==> config.mk <==
export PLATFORM = ihp-sg13g2
export DESIGN_NAME = mem_string_reader
export DESIGN_NICKNAME = d
export VERILOG_FILES = /design/src/rtl/mem_string_reader.sv
export SDC_FILE = /design/constraint.sdc
export NUM_CORES = 1
export LEC_CHECK = 0
export ABC_AREA = 1
export BUFFER_PORTS_ARGS = -buffer_cell sg13g2_buf_2
export CORE_AREA = 18 18 156 159
export CTS_CLUSTER_DIAMETER = 150
export DETAILED_ROUTE_END_ITERATION = 8
export DIE_AREA = 0 0 174 177
export PLACE_DENSITY = 0.48
export SYNTH_ARGS = -nofsm -noshare
export SYNTH_HDL_FRONTEND = slang
export SYNTH_SLANG_ARGS = --single-unit
==> constraint.sdc <==
create_clock -name clk -period 2.88 [get_ports clk]
set_input_delay 0.72 -clock clk [delete_from_list [all_inputs] [get_ports clk]]
set_output_delay 0.72 -clock clk [all_outputs]
set_load 0.05 [all_outputs]
==> src/rtl/mem_string_reader.sv <==
// Memory-side string reader: fetches packed ASCII words from the data memory
// port and streams them one byte at a time over a valid/ready link.
module mem_string_reader #(
    parameter int DESCEND = 1,
    parameter int MAX_LEN = 64,
    parameter int COUNT_W = 8
) (
    input  logic               clk,
    input  logic               rst_n,
    input  logic               start,
    input  logic [9:0]         start_addr,
    input  logic               abort,
    output logic [9:0]         mem_addr,
    output logic               mem_read,
    output logic               mem_write,
    output logic [1:0]         mem_data_type,
    input  logic [31:0]        mem_rdata,
    output logic [7:0]         tx_data,
    output logic               tx_valid,
    input  logic               tx_ready,
    output logic               busy,
    output logic               done,
    output logic [COUNT_W-1:0] byte_count
);

    typedef enum logic [2:0] {
        S_IDLE,
        S_REQ,
        S_CAPT,
        S_EMIT,
        S_DONE
    } state_t;

    localparam logic [COUNT_W-1:0] MAX_CNT   = COUNT_W'(MAX_LEN);
    localparam logic [COUNT_W-1:0] LAST_CNT  = COUNT_W'(MAX_LEN - 1);
    localparam logic [9:0]         WORD_STEP = 10'd4;

    state_t      state;
    state_t      state_nxt;
    logic [31:0] word_buf;
    logic [1:0]  idx;
    logic [1:0]  byte_pos;
    logic [7:0]  cur_byte;
    logic        count_full;
    logic        last_byte;
    logic        handshake;

    // Byte lane inside the buffered word; descending strings read MSB first.
    assign byte_pos   = (DESCEND != 0) ? (2'd3 - idx) : idx;
    assign cur_byte   = word_buf[{byte_pos, 3'b000} +: 8];
    assign count_full = (byte_count >= MAX_CNT);
    assign last_byte  = (byte_count == LAST_CNT);

    assign tx_data       = cur_byte;
    assign tx_valid      = (state == S_EMIT) && (cur_byte != 8'h00) && !count_full;
    assign handshake     = tx_valid && tx_ready;
    assign mem_read      = (state == S_REQ);
    assign mem_write     = 1'b0;
    assign mem_data_type = 2'd0;
    assign busy          = (state != S_IDLE);
    assign done          = (state == S_DONE);

    // NOTE: state registers use non-blocking assignments so every flop
    // samples the pre-edge values of its neighbours.
    always_ff @(posedge clk or negedge rst_n) begin
        if (!rst_n) begin
            state <= S_IDLE;
        end else begin
            state <= state_nxt;
        end
    end

    // NOTE: state_nxt gets its default before the case so no path can leave
    // it unassigned and infer a latch.
    always_comb begin
        state_nxt = state;
        case (state)
            S_IDLE: begin
                if (start) state_nxt = S_REQ;
            end
            S_REQ: begin
                state_nxt = abort ? S_DONE : S_CAPT;
            end
            S_CAPT: begin
                state_nxt = abort ? S_DONE : S_EMIT;
            end
            S_EMIT: begin
                if (abort || (cur_byte == 8'h00) || count_full) begin
                    state_nxt = S_DONE;
                end else if (handshake) begin
                    // Stopping on the final allowed byte avoids fetching a word
                    // that could never be emitted.
                    if (last_byte)     state_nxt = S_DONE;
                    else if (idx == 2'd3) state_nxt = S_REQ;
                end
            end
            S_DONE: begin
                state_nxt = S_IDLE;
            end
            default: begin
                state_nxt = S_IDLE;
            end
        endcase
    end

    // NOTE: the word buffer is reset along with the control state so tx_data
    // reads a known zero immediately after reset.
    always_ff @(posedge clk or negedge rst_n) begin
        if (!rst_n) begin
            mem_addr   <= 10'd0;
            word_buf   <= 32'd0;
            idx        <= 2'd0;
            byte_count <= '0;
        end else begin
            case (state)
                S_IDLE: begin
                    if (start) begin
                        mem_addr   <= start_addr & 10'h3FC;
                        byte_count <= '0;
                        idx        <= 2'd0;
                    end
                end
                S_REQ: begin
                    // Memory drives the word on the negedge inside REQ.
                    word_buf <= mem_rdata;
                end
                S_EMIT: begin
                    if (handshake) begin
                        byte_count <= byte_count + COUNT_W'(1);
                        if (idx == 2'd3) begin
                            idx      <= 2'd0;
                            mem_addr <= (DESCEND != 0) ? (mem_addr - WORD_STEP)
                                                       : (mem_addr + WORD_STEP);
                        end else begin
                            idx <= idx + 2'd1;
                        end
                    end
                end
                default: begin
                end
            endcase
        end
    end

endmodule
==> After elaboration in Yosys (flattened, before gate mapping) <==
Cells that the tools add are included.
{ "classes": {"addsub": 4, "magnitude_cmp": 1, "n_eq_ne": 11, "n_shift": 1, "n_mux": 19, "reduce_logical": 14} }
{ "ops": {"columns": ["op", "n"], "rows": [
  ["variable part select 32 x 6 -> 8 bit", 1],
  ["2-to-1 mux 10 bit", 3],
  ["2-to-1 mux 3 bit", 7],
  ["one-hot mux 10 bit (2 select lines)", 1],
  ["2-to-1 mux 8 bit", 2],
  ["one-hot mux 8 bit (2 select lines)", 1],
  ["one-hot mux 3 bit (4 select lines)", 1],
  ["subtractor 10 x 3 -> 10 bit (second input constant)", 1],
  ["adder 8 x 1 -> 8 bit (second input constant)", 1],
  ["equality test 8 x 6 -> 1 bit (second input constant)", 1],
  [">= comparator 8 x 7 -> 1 bit (second input constant)", 1],
  ["zero test 8 bit", 1],
  ["nonzero test 8 bit", 1],
  ["equality test 3 x 2 -> 1 bit (second input constant)", 2],
  ["2-to-1 mux 2 bit", 3],
  ["AND reduction 3 bit", 2],
  ["inequality test 2 bit (second input constant)", 2],
  ["inequality test 4 x 2 -> 1 bit (second input constant)", 1],
  ["one-hot mux 2 bit (2 select lines)", 1],
  ["AND reduction 4 bit", 1],
  ["equality test 3 x 1 -> 1 bit (second input constant)", 1],
  ["equality test 3 bit (second input constant)", 1],
  ["logical AND 1 bit", 3],
  ["zero test 3 bit", 1],
  ["9 further kinds", 10]
]} }
{ "word_totals": {"register_bits": 55, "in_bits": 47, "output_inout_bits": 33, "word_cells": 55} }

==> Longest topological paths before layout <==
Gate-level depths: netlist (run 1).
{ "depth": {"word_depth": 9, "mapped_depth": 15, "depth_no_buf": 14} }

==> Worst setup path after synthesis (run 1) <==
Ideal clock, no wire load.
{ "synth_path": {"kind": "reg-to-output", "from": "register idx[1]", "to": "output tx_valid", "arrival_ps": 907, "required_ps": 2160, "slack_ps": 1253, "path_stages_with_launch": 9, "cell_sequence": "dfrbpq_1 -> buf_16 -> buf_4 -> nor3_1 -> nor2_1 -> nand2_2 -> nor2_2 -> nand2_2 -> and3_1"} }
{ "synth_via": {"elab_chain_cells": 5} }
{ "synth_rtl": {"columns": ["item", "line_no", "rtl"], "rows": [
  ["start, declared", "41", "logic [1:0] idx;"],
  ["start signal, assigned", "135", "idx <= idx + 2'd1;"],
  ["subtractor 2 bit", "49", "assign byte_pos = (DESCEND != 0) ? (2'd3 - idx) : idx;"],
  ["variable part select 32 x 6 -> 8 bit", "50", "assign cur_byte = word_buf[{byte_pos, 3'b000} +: 8];"],
  ["nonzero test 8 bit", "55", "assign tx_valid = (state == S_EMIT) && (cur_byte != 8'h00) && !count_full;"],
  ["logical AND 1 bit (2 in a row)", "55", null],
  ["end, declared", "19", "output logic tx_valid,"]
]} }
Every way passes these cells.

==> Final worst setup path (run 1) <==
{ "layout_path": {"from": "register idx[0]", "to": "output tx_valid"} }
Same word-level chain as after synthesis.

==> results by group, run 1 <==
Route
  – First-pass DRT Iterations: 4
  – Final wirelength: approximately 11,000 um
  – Initial DRC count: between 40 and 50
  – WL/cell: between 20 and 30 um
  – Routed Antenna Nets: 0
  – DR DRC count: 0
  – DR vias: 2,284
  – Vias per inst: between 5 and 6

Timing
  – Final period util: 0.753
  – Fmax: around 460 MHz
  – Pins over their fanout limit: 0
  – Clock skew after layout: around 0.0019 ns
  – Final min period: roughly 2.2 ns
  – Fin. Hold Viols: 0
  – Relative slew slack: 0.799
  – Finish-stage setup viols: 0
  – Final setup TNS: 0 ns
  – Worst-margin pin slew: just over 0.5 ns
  – Max-slew violations: 0
  – RSZ-0062 raised after global routing: false
  – Hold WS: ~0.29 ns

Die
  – Core Area: 19,300 sq um
  – Initial core utilization: 0.270
  – Die area: between 30,000 and 40,000 sq um
  – Die Height: roughly 180 um
  – Num ports: 80
  – Num tapcells: 0
  – Site row count: 37
  – Die Width: ~170 um

Global routing
  – GR Overflow Total: 0
  – Vias in the first global route: ~2,500
  – GRT Total Usage: 0.0488
  – First-pass GRT wire length: 16,700 um
  – Largest net degree at the start of global routing: 9
  – Initial antenna violation count: 0

Cells and area
  – Utilization after layout: 0.316
  – ANT cells: 0
  – Multi-input logic area: between 2000 and 2500 sq um
  – Final net count: roughly 460
  – Share of layout cells above drive strength 1: 0.239
  – Number of fill cells: about 1,300
  – Area Growth Syn to Fin: 16.9%
  – Register area: 2600 sq um

Flow run
  – Total of max-cap violations: 0

Critical path
  – CP max stage delay: 0.25 ns
  – RR Startpoint: idx[1]$_DFFE_PN0P_
  – CP max-delay cell: dfrbpq_1
  – CP required: ~2.2 ns
  – CP max FO: 7
  – Critical Path Source Type: register
  – CP Buf/Inv Count: 2
  – CP endpoint kind: output pin
  – R2R Setup Slk: roughly 0.97 ns
  – Cell family with the largest share of critical-path delay: simple AND/OR/NAND/NOR gates
  – Reg-to-Reg End: mem_addr[7]$_DFFE_PN0P_
  – Cell Chain, Critical Path: buf_1, nor2_2, nand2_1, nand2_1, nor2_1, nand2_2, nor2_2, nand2_2, and3_1, buf_2
  – Worst Path Arrival: 1.45 ns
  – Worst Reg-to-Reg Cells: 14
  – WS Path Type: reg2out

Clock tree
  – Post-cts resize count: 0
  – Clk Latency, worst-skew pair: between 0.15 and 0.2 ns
  – Clk sinks: 53
  – Hold_buf cts: 0
  – TritonCTS clock tree: done
  – H-tree levels: 3
  – Setup bufs post-CTS: 0
  – CTS Buf Count: 9
  – Clock transition at the registers of the reported paths: approximately 0.03 ns
  – Clk buf depth: 2
  – Root Buffer: buf_8

Placement
  – RePlAce Congestion: 0.516
  – HPWL after DPL: around 8900 um
  – Port Buffers: 72

Power and ir drop
  – Worst VDD drop: around 4.8 mV
  – Static Leak: roughly 850 nW
  – Pwr/cell area: 559 nW/um^2

Run status
  – Status: finished clean

Worst hold path
  – HP Start: byte_count[7]$_DFFE_PN0P_
  – Hold path cells: 1
  – Worst hold-check path type: reg2reg
  – Hold EP: byte_count[7]$_DFFE_PN0P_

Synth
  – Synth Area per Inst: 16.4 sq um
  – Cell area after synthesis: 5210 sq um
  – #FFs+latches synth: 53
  – Sequential-to-total area share from yosys stat: 0.499
  – Count of different cell masters after synthesis: 30
  – YS warnings: 1
  – Mapped Cells: 318
registers in the layout, summed over array words and instances, names as in the netlist:
| name | count |
|---|---|
| byte_count | 8 |
| idx | 2 |
| mem_addr | 8 |
| state | 3 |
| word_buf | 32 |
cell usage in the layout, fill, tap and decap left out:
master / count
xor2_1: 1
nor3_1: 11
buf_8: 9
nor2b_1: 1
nand4_1: 10
xnor2_1: 2
buf_1: 26
mux2_1: 32
dfrbpq_1: 53
a21oi_1: 6
nor2b_2: 1
nor2_2: 4
nor3_2: 3
nor2_1: 39
nand2_2: 7
nand2b_1: 5
inv_8: 1
a21o_1: 3
a22oi_1: 6
buf_2: 72
o21ai_1: 17
tielo: 5
inv_2: 1
and3_1: 2
a21oi_2: 1
nand2_1: 49
inv_1: 34
nand3_1: 14
routing by layer:
metal	routed length [um]	track usage	vias up
Metal1	-	-	1273
Metal3	5430	0.0873	4
Metal4	7	0	0
Metal5	0	0	-
Metal2	5470	0.111	1007
synthesized netlist by cell type:
cell      number  share of area
inv_2          1         0.0014
buf_1         10          0.014
nor3_2         3         0.0094
mux2_1        32           0.11
tielo          1         0.0014
buf_2          2         0.0035
a21o_1         3         0.0073
buf_4          1         0.0028
xor2_1         1         0.0028
inv_8          1         0.0035
a21oi_1        6          0.010
nor3_1        11          0.019
inv_1         31          0.032
xnor2_1        2         0.0056
a22oi_1        6          0.013
o21ai_1       17          0.030
a21oi_2        1         0.0028
buf_16         1         0.0087
nor2b_1        1         0.0017
nand4_1       10          0.021
nor2_1        39          0.054
nand3_1       14          0.024
nand2_2        7          0.015
nand2_1       49          0.068
nor2_2         4         0.0084
buf_8          3          0.014
nand2b_1       5         0.0087
nor2b_2        1         0.0024
dfrbpq_1      53           0.50
and3_1         2         0.0049
cell type report:
class | count | share of cell area
tie | 5 | 0.00596
clock buffer | 9 | 0.0349
sequential | 53 | 0.427
inverter | 33 | 0.0319
clock inverter | 3 | 0.00268
multi-input combinational | 214 | 0.359
timing repair buffer | 98 | 0.138
power breakdown:
part / switching (mW) / internal (mW)
logic: 0.860 / 0.544
registers: 0.132 / 1.45
clock network: 0.180 / 0.233
total: 1.17 / 2.23
through the flow:
| stage | area [sq um] | cells | total power [mW] | worst slack (ns) |
|---|---|---|---|---|
| 3_3_place_gp | 5860 | 403 | 3.01 | 0.887 |
| 3_5_place_dp | 5860 | 403 | 3.02 | 0.885 |
| 6_report | 6080 | 415 | 3.40 | 0.713 |
| 4_1_cts | 6080 | 415 | 3.44 | 0.686 |
| 5_1_grt | 6080 | 415 | 3.62 | 0.562 |
| 2_1_floorplan | 5230 | 322 | 2.66 | 1.25 |
worst max-delay path by stage:
stage | cells after the start | startpoint | end
floorplan | 8 | idx[1]$_DFFE_PN0P_ | tx_valid
finish | 10 | idx[0]$_DFFE_PN0P_ | tx_valid
detailed placement | 10 | idx[0]$_DFFE_PN0P_ | tx_valid
global route | 10 | idx[0]$_DFFE_PN0P_ | tx_valid
CTS | 10 | idx[0]$_DFFE_PN0P_ | tx_valid
global placement | 10 | idx[0]$_DFFE_PN0P_ | tx_valid
kinds of logic after synthesis:
kind of cell / Yosys count / synth area share
mux: 32 / 0.112
simple gates: 146 / 0.237
flops: 53 / 0.499
other cells: 1 / 0.00139
buf+inv: 50 / 0.0798
compound gates: 33 / 0.0627
xor+xnor: 3 / 0.00837
Note: power is estimated with default switching activity, not from simulation.
==> run 2: changes to the inputs <==
- clock period: 2.88 -> 2 ns (I/O delays scaled with it)
==> results by group, run 2 (same netlist as run 1, synthesis figures left out) <==
Die
  – Die Width: 174 um (unchanged)
  – Core Area: 19,300 sq um (unchanged)
  – Die area: 30,800 sq um (unchanged)
  – Site row count: 37 (unchanged)
  – Num ports: 80 (unchanged)
  – Die Height: 177 um (unchanged)
  – Num tapcells: 0 (unchanged)
  – Initial core utilization: 0.270 (unchanged)

Critical path
  – Critical Path Source Type: register
  – R2R Setup Slk: 0.35 ns (-0.62 ns)
  – WS Path Type: reg2out
  – Reg-to-Reg End: idx[1]$_DFFE_PN0P_
  – RR Startpoint: idx[1]$_DFFE_PN0P_
  – Worst Setup SP: idx[1]$_DFFE_PN0P_
  – CP endpoint kind: output pin
  – CP max FO: 7 (unchanged)
  – Worst Path Arrival: 1.35 ns (-0.10 ns)
  – CP required: 1.50 ns (-0.66 ns)
  – Worst Reg-to-Reg Cells: 14 (unchanged)

Power and ir drop
  – Sw frac: 0.345 (+0.000396)
  – Static Leak: 849 nW (about the same)
  – Pwr/cell area: 805 nW/um^2 (+44%)
  – Sequential share of power: 0.467 (+0.002)
  – Switching Power: 1.69 mW (+44%)
  – Gate power share: 0.410 (-0.003)
  – Internal power: 3.21 mW (+44%)
  – Worst VDD drop: 5.42 mV (+13%)
  – Clock power frac: 0.123 (about the same)

Cells and area
  – Largest regs: word_buf x32, byte_count x8, mem_addr x8
  – Number of fill cells: 1,299 (-0.54%)
  – Final net count: 462 (+0.22%)
  – ANT cells: 0 (unchanged)
  – Area Growth Syn to Fin: 17.1%
  – Largest Register: word_buf
  – Post-route cell area: 6090 sq um (+0.18%)
  – Commonest non-fill, non-tap cell in the layout: buf_2
  – Register area: 2600 sq um (about the same)
  – Utilization after layout: 0.316 (+0.000565)
  – Multi-input logic area: 2190 sq um (unchanged)
  – Commonest cells after routing, fill and taps aside: buf_2, dfrbpq_1, nand2_1, nor2_1, inv_1
  – Max reg flops: 32 (unchanged)
  – Share of layout cells above drive strength 1: 0.243 (+0.00423)

Global routing
  – Metal3 usage in global routing: 0.0869 (-0.000334)
  – GRT Max-Usage Layer: Metal2
  – First-pass GRT wire length: 17,000 um (+1.6%)
  – GR Layer Usage Metal4: 0 (unchanged)
  – Vias in the first global route: 2,580 (+1.4%)
  – Largest net degree at the start of global routing: 9 (unchanged)
  – GRT Total Usage: 0.0492 (+0.000417)
  – GR Overflow Total: 0 (unchanged)
  – Global-route Metal2 utilization: 0.113 (+0.00239)
  – Initial antenna violation count: 0 (unchanged)

Placement
  – Port Buffers: 72 (unchanged)
  – RePlAce Congestion: 0.512 (-0.62%)
  – Placed Area: 5860 sq um (+0.15%)
  – Place WS: 0.283 ns (-0.602 ns)
  – HPWL after DPL: 8740 um (-2.3%)

Route
  – Final wirelength: 11,000 um (+0.77%)
  – DR DRC count: 0 (unchanged)
  – Metal4 WL: 14 um (+100%)
  – First-pass DRT Iterations: 4 (unchanged)
  – Routed Antenna Nets: 0 (unchanged)
  – Routed Metal2 length: 5450 um (-0.42%)
  – DR vias: 2,289 (+0.22%)
  – Vias per inst: 5.50 (about the same)
  – Metal3 wire length: 5530 um (+1.8%)
  – Initial DRC count: 60 (+36%)
  – WL/cell: 26.4 um (+0.53%)

Worst hold path
  – Hold path cells: 1 (unchanged)
  – Hold EP: byte_count[7]$_DFFE_PN0P_
  – Worst hold-check path type: reg2reg
  – HP Start: byte_count[7]$_DFFE_PN0P_

Clock tree
  – Root Buffer: buf_8
  – TritonCTS clock tree: done
  – CTS Buf Count: 9 (unchanged)
  – Clk sinks: 53 (unchanged)
  – Setup bufs post-CTS: 0 (unchanged)
  – Clock transition at the registers of the reported paths: 0.03 ns (about the same)
  – H-tree levels: 3 (unchanged)
  – Clk buf depth: 2 (unchanged)
  – Clk Latency, worst-skew pair: 0.18 ns (about the same)

Timing
  – Final period util: 0.927
  – Worst-margin pin slew: 0.274 ns (-0.229 ns)
  – Finish-stage setup viols: 0 (unchanged)
  – Max-slew violations: 0 (unchanged)
  – PnR worst setup slack: 0.146 ns (-0.567 ns)
  – Fmax: 539 MHz
  – RSZ-0062 raised after global routing: false
  – Final min period: 1.85 ns
  – Clock skew after layout: 0.00600 ns (+0.00410 ns)
  – Relative slew slack: 0.891 (+0.0914)
  – Hold WS: 0.290 ns (+0.00197 ns)
  – Final setup TNS: 0 ns (unchanged)
  – Fin. Hold Viols: 0 (unchanged)
  – Pins over their fanout limit: 0 (unchanged)

Flow run
  – Total of max-cap violations: 0 (unchanged)

Run status
  – Status: finished clean
run 2: changes by cell type in the layout (fill, tap and decap cells not counted), sizes merged:
cell,previous run,this run
buf,107,108
run 2: final cells by class:
| class | count | share of cell area |
|---|---|---|
| flip-flops and latches | 53 | 0.426 |
| clock buffers | 9 | 0.0348 |
| repair buffers | 99 | 0.140 |
| multi-input cells | 214 | 0.359 |
| tie cells | 5 | 0.00595 |
| inverters | 33 | 0.0319 |
| clock inverters | 3 | 0.00268 |
run 2: power groups by stage:
stage / registers [mW] / clock network [mW] / logic [mW]
floorplan: 2.38 / 0 / 1.44
global placement: 2.30 / 0 / 2.02
detailed placement: 2.31 / 0 / 2.02
CTS: 2.30 / 0.618 / 2.03
global route: 2.34 / 0.655 / 2.20
finish: 2.29 / 0.602 / 2.01
run 2: worst max-delay path: stages (launching register included):
cell	delay (ns)
dfrbpq_1	0.26
buf_1	0.19
nand3_1	0.07
nand2_1	0.07
nor2_1	0.12
nand2_2	0.07
nor2_2	0.07
nand2_2	0.09
and3_1	0.10
buf_2	0.13
run 2: layer usage:
metal | share of wire | vias to the layer above
Metal5 | 0 | -
Metal3 | 0.50 | 8
Metal1 | - | 1278
Metal2 | 0.50 | 1003
Metal4 | 0.0013 | 0
run 2: repair_timing:
item	in CTS	in global routing
hold buffers	0	0
setup endpoints to repair	0	1
resized for setup	0	1
run 2: stage by stage:
stage	total power, mW	instances
after floorplan	3.83	322
after global placement	4.32	404
after CTS	4.95	416
after detailed placement	4.33	404
after global routing	5.20	416
final	4.90	416
run 2: how the worst max path moves through the flow:
| stage | end | cells after the start |
|---|---|---|
| finish | tx_valid | 9 |
| detailed placement | tx_valid | 10 |
| global placement | tx_valid | 10 |
| floorplan | tx_valid | 8 |
| CTS | tx_valid | 10 |
| global route | tx_valid | 9 |
==> run 3: changes to the inputs <==
- CORE_AREA: 18 18 156 159 -> 25 25 163 166
- DIE_AREA: 0 0 174 177 -> 0 0 188 191
==> results by group, run 3 (same netlist as run 1, synthesis figures left out) <==
Cells and area
  – Post-route cell area: 6040 sq um (-0.83%)
  – Commonest non-fill, non-tap cell in the layout: buf_2
  – Area Growth Syn to Fin: 16.1%
  – Largest regs: word_buf x32, byte_count x8, mem_addr x8
  – Commonest cells after routing, fill and taps aside: buf_2, dfrbpq_1, nand2_1, nor2_1, inv_1
  – Max reg flops: 32 (unchanged)
  – Final net count: 464 (+0.43%)
  – ANT cells: 0 (unchanged)
  – Layout Cells excl Fill: 418 (+0.48%)
  – Share of layout cells above drive strength 1: 0.249 (+0.00602)
  – Largest Register: word_buf
  – Utilization after layout: 0.324 (+0.00720)

Placement
  – Placed cells: 405 (+0.25%)
  – Port Buffers: 72 (unchanged)
  – Placed Area: 5870 sq um (about the same)
  – Place WS: 0.137 ns (-0.146 ns)
  – HPWL after DPL: 9460 um (+8.3%)
  – RePlAce Congestion: 0.498 (-2.9%)

Die
  – Num ports: 80 (unchanged)
  – Num tapcells: 0 (unchanged)
  – Initial core utilization: 0.279 (+0.00848)
  – Die area: 35,900 sq um (+17%)
  – Site row count: 36 (-2.7%)
  – Die Height: 191 um (+7.9%)
  – Die Width: 188 um (+8.0%)
  – Core Area: 18,700 sq um (-3.0%)

Critical path
  – RR Startpoint: idx[0]$_DFFE_PN0P_
  – Number of cells on the critical path: 9 (unchanged)
  – R2R Setup Slk: 0.26 ns (-0.09 ns)
  – Worst Setup SP: idx[1]$_DFFE_PN0P_
  – Worst setup path endpoint: tx_valid
  – CP max FO: 8 (+1)
  – CP endpoint kind: output pin
  – Cell family with the largest share of critical-path delay: simple AND/OR/NAND/NOR gates
  – WS Path Type: reg2out
  – Most used cell, CP: nand2_2
  – CP max-delay cell: dfrbpq_2
  – Critical Path Source Type: register
  – CP required: 1.50 ns (about the same)
  – CP Buf/Inv Count: 2 (unchanged)
  – Cell Chain, Critical Path: buf_2, nand3_1, nand2_1, nor2_1, nand2_2, nor2_2, nand2_2, and3_1, buf_4
  – Worst Path Arrival: 1.33 ns (-0.02 ns)
  – Worst Reg-to-Reg Cells: 12 (-2)
  – Reg-to-Reg End: mem_addr[5]$_DFFE_PN0P_
  – CP max stage delay: 0.25 ns (about the same)

Timing
  – Hold WS: 0.291 ns (+0.000848 ns)
  – Fin. Hold Viols: 0 (unchanged)
  – PnR worst setup slack: 0.174 ns (+0.0282 ns)
  – Relative slew slack: 0.806 (-0.0849)
  – Clock skew after layout: 0.00403 ns (-0.00197 ns)
  – Final setup TNS: 0 ns (unchanged)
  – Finish-stage setup viols: 0 (unchanged)
  – Fmax: 548 MHz (+1.5%)
  – Max-slew violations: 0 (unchanged)
  – Pins over their fanout limit: 0 (unchanged)
  – Final period util: 0.913 (-0.0141)
  – Final min period: 1.83 ns (-0.0282 ns)
  – Worst-margin pin slew: 0.487 ns (+0.213 ns)
  – RSZ-0062 raised after global routing: false

Run status
  – Status: finished clean

Global routing
  – Initial antenna violation count: 0 (unchanged)
  – GR Overflow Total: 0 (unchanged)
  – First-pass GRT wire length: 17,800 um (+4.8%)
  – Vias in the first global route: 2,571 (-0.35%)
  – Largest net degree at the start of global routing: 9 (unchanged)
  – GRT Total Usage: 0.0447 (-0.00451)

Clock tree
  – H-tree levels: 3 (unchanged)
  – Clk buf depth: 2 (unchanged)
  – TritonCTS clock tree: done
  – Hold_buf cts: 0 (unchanged)
  – CTS Buf Count: 9 (unchanged)
  – Clk sinks: 53 (unchanged)
  – Clk Latency, worst-skew pair: 0.24 ns (+0.06 ns)
  – Root Buffer: buf_4
  – Clock transition at the registers of the reported paths: 0.05 ns (+0.02 ns)

Route
  – Final wirelength: 11,700 um (+6.8%)
  – Metal3 wire length: 5840 um (+5.5%)
  – DR DRC count: 0 (unchanged)
  – Routed Antenna Nets: 0 (unchanged)
  – First-pass DRT Iterations: 4 (unchanged)
  – Vias per inst: 5.62 (+2.1%)
  – WL/cell: 28.1 um (+6.3%)
  – Initial DRC count: 99 (+65%)
  – Routed Metal2 length: 5880 um (+8.0%)
  – DR vias: 2,348 (+2.6%)
  – Metal4 WL: 22 um (+57%)

Power and ir drop
  – Pwr/cell area: 783 nW/um^2 (-2.7%)
  – Overall Power: 4.73 mW (-3.5%)
  – Worst VDD drop: 4.77 mV (-12%)
  – Static Leak: 806 nW (-5.1%)

Flow run
  – Total of max-cap violations: 0 (unchanged)

Worst hold path
  – Worst hold-check path type: reg2reg
## run 3: cell count changes in the layout (fill, tap and decap cells not counted)
cell / before / now
buf_4: 0 / 10
inv_4: 0 / 1
buf_8: 9 / 0
nor2_2: 4 / 5
buf_1: 26 / 27
inv_2: 1 / 0
dfrbpq_2: 1 / 2
dfrbpq_1: 52 / 51
nor2_1: 39 / 38
## run 3: where the power goes
part	switching [mW]	total (mW)	internal, mW
Sequential	0.196	2.28	2.08
Combinational	1.25	2.04	0.791
Clock	0.241	0.412	0.171
Total	1.69	4.73	3.04
## run 3: layout make-up
cell class / count / area, sq um
Fill cell: 1293 / 12600
Sequential cell: 53 / 2600
Multi-Input combinational cell: 214 / 2190
Timing Repair Buffer: 101 / 873
Inverter: 33 / 198
Clock buffer: 9 / 131
Tie cell: 5 / 36.3
Clock inverter: 3 / 16.3
## run 3: metal layers
metal	GRT usage	vias up	part of all wire
Metal1	-	1279	-
Metal2	0.104	1060	0.50
Metal3	0.0779	9	0.50
Metal4	0	0	0.0019
Metal5	0	-	0
## run 3: worst reg2reg max path, stage by stage (launching register included)
cell and delay [ns]:
dfrbpq_2 0.25, buf_2 0.13, nor2_1 0.05, nor3_1 0.16
nor2_1 0.09, nand2_2 0.05, nor2_2 0.04, nand2_2 0.05
nand3_1 0.13, nand2_2 0.08, nand4_1 0.41, nand2_1 0.11
nand2_1 0.07
## run 3: worst min path at each step
stage                         startpoint                   endpoint  slack [ns]  cells past startpoint
2_1_floorplan   word_buf[24]$_DFFE_PN0P_   word_buf[24]$_DFFE_PN0P_        0.30                      1
3_3_place_gp   byte_count[7]$_DFFE_PN0P_  byte_count[7]$_DFFE_PN0P_        0.29                      1
3_5_place_dp   byte_count[7]$_DFFE_PN0P_  byte_count[7]$_DFFE_PN0P_        0.28                      1
4_1_cts        byte_count[7]$_DFFE_PN0P_  byte_count[7]$_DFFE_PN0P_        0.30                      1
5_1_grt        byte_count[7]$_DFFE_PN0P_  byte_count[7]$_DFFE_PN0P_        0.31                      1
6_report       byte_count[7]$_DFFE_PN0P_  byte_count[7]$_DFFE_PN0P_        0.29                      1
## run 3: what timing repair did
action                     CTS  global route
setup buffers                0             1
pin swaps                    0             0
resized for setup            1             6
setup endpoints to repair    1             9
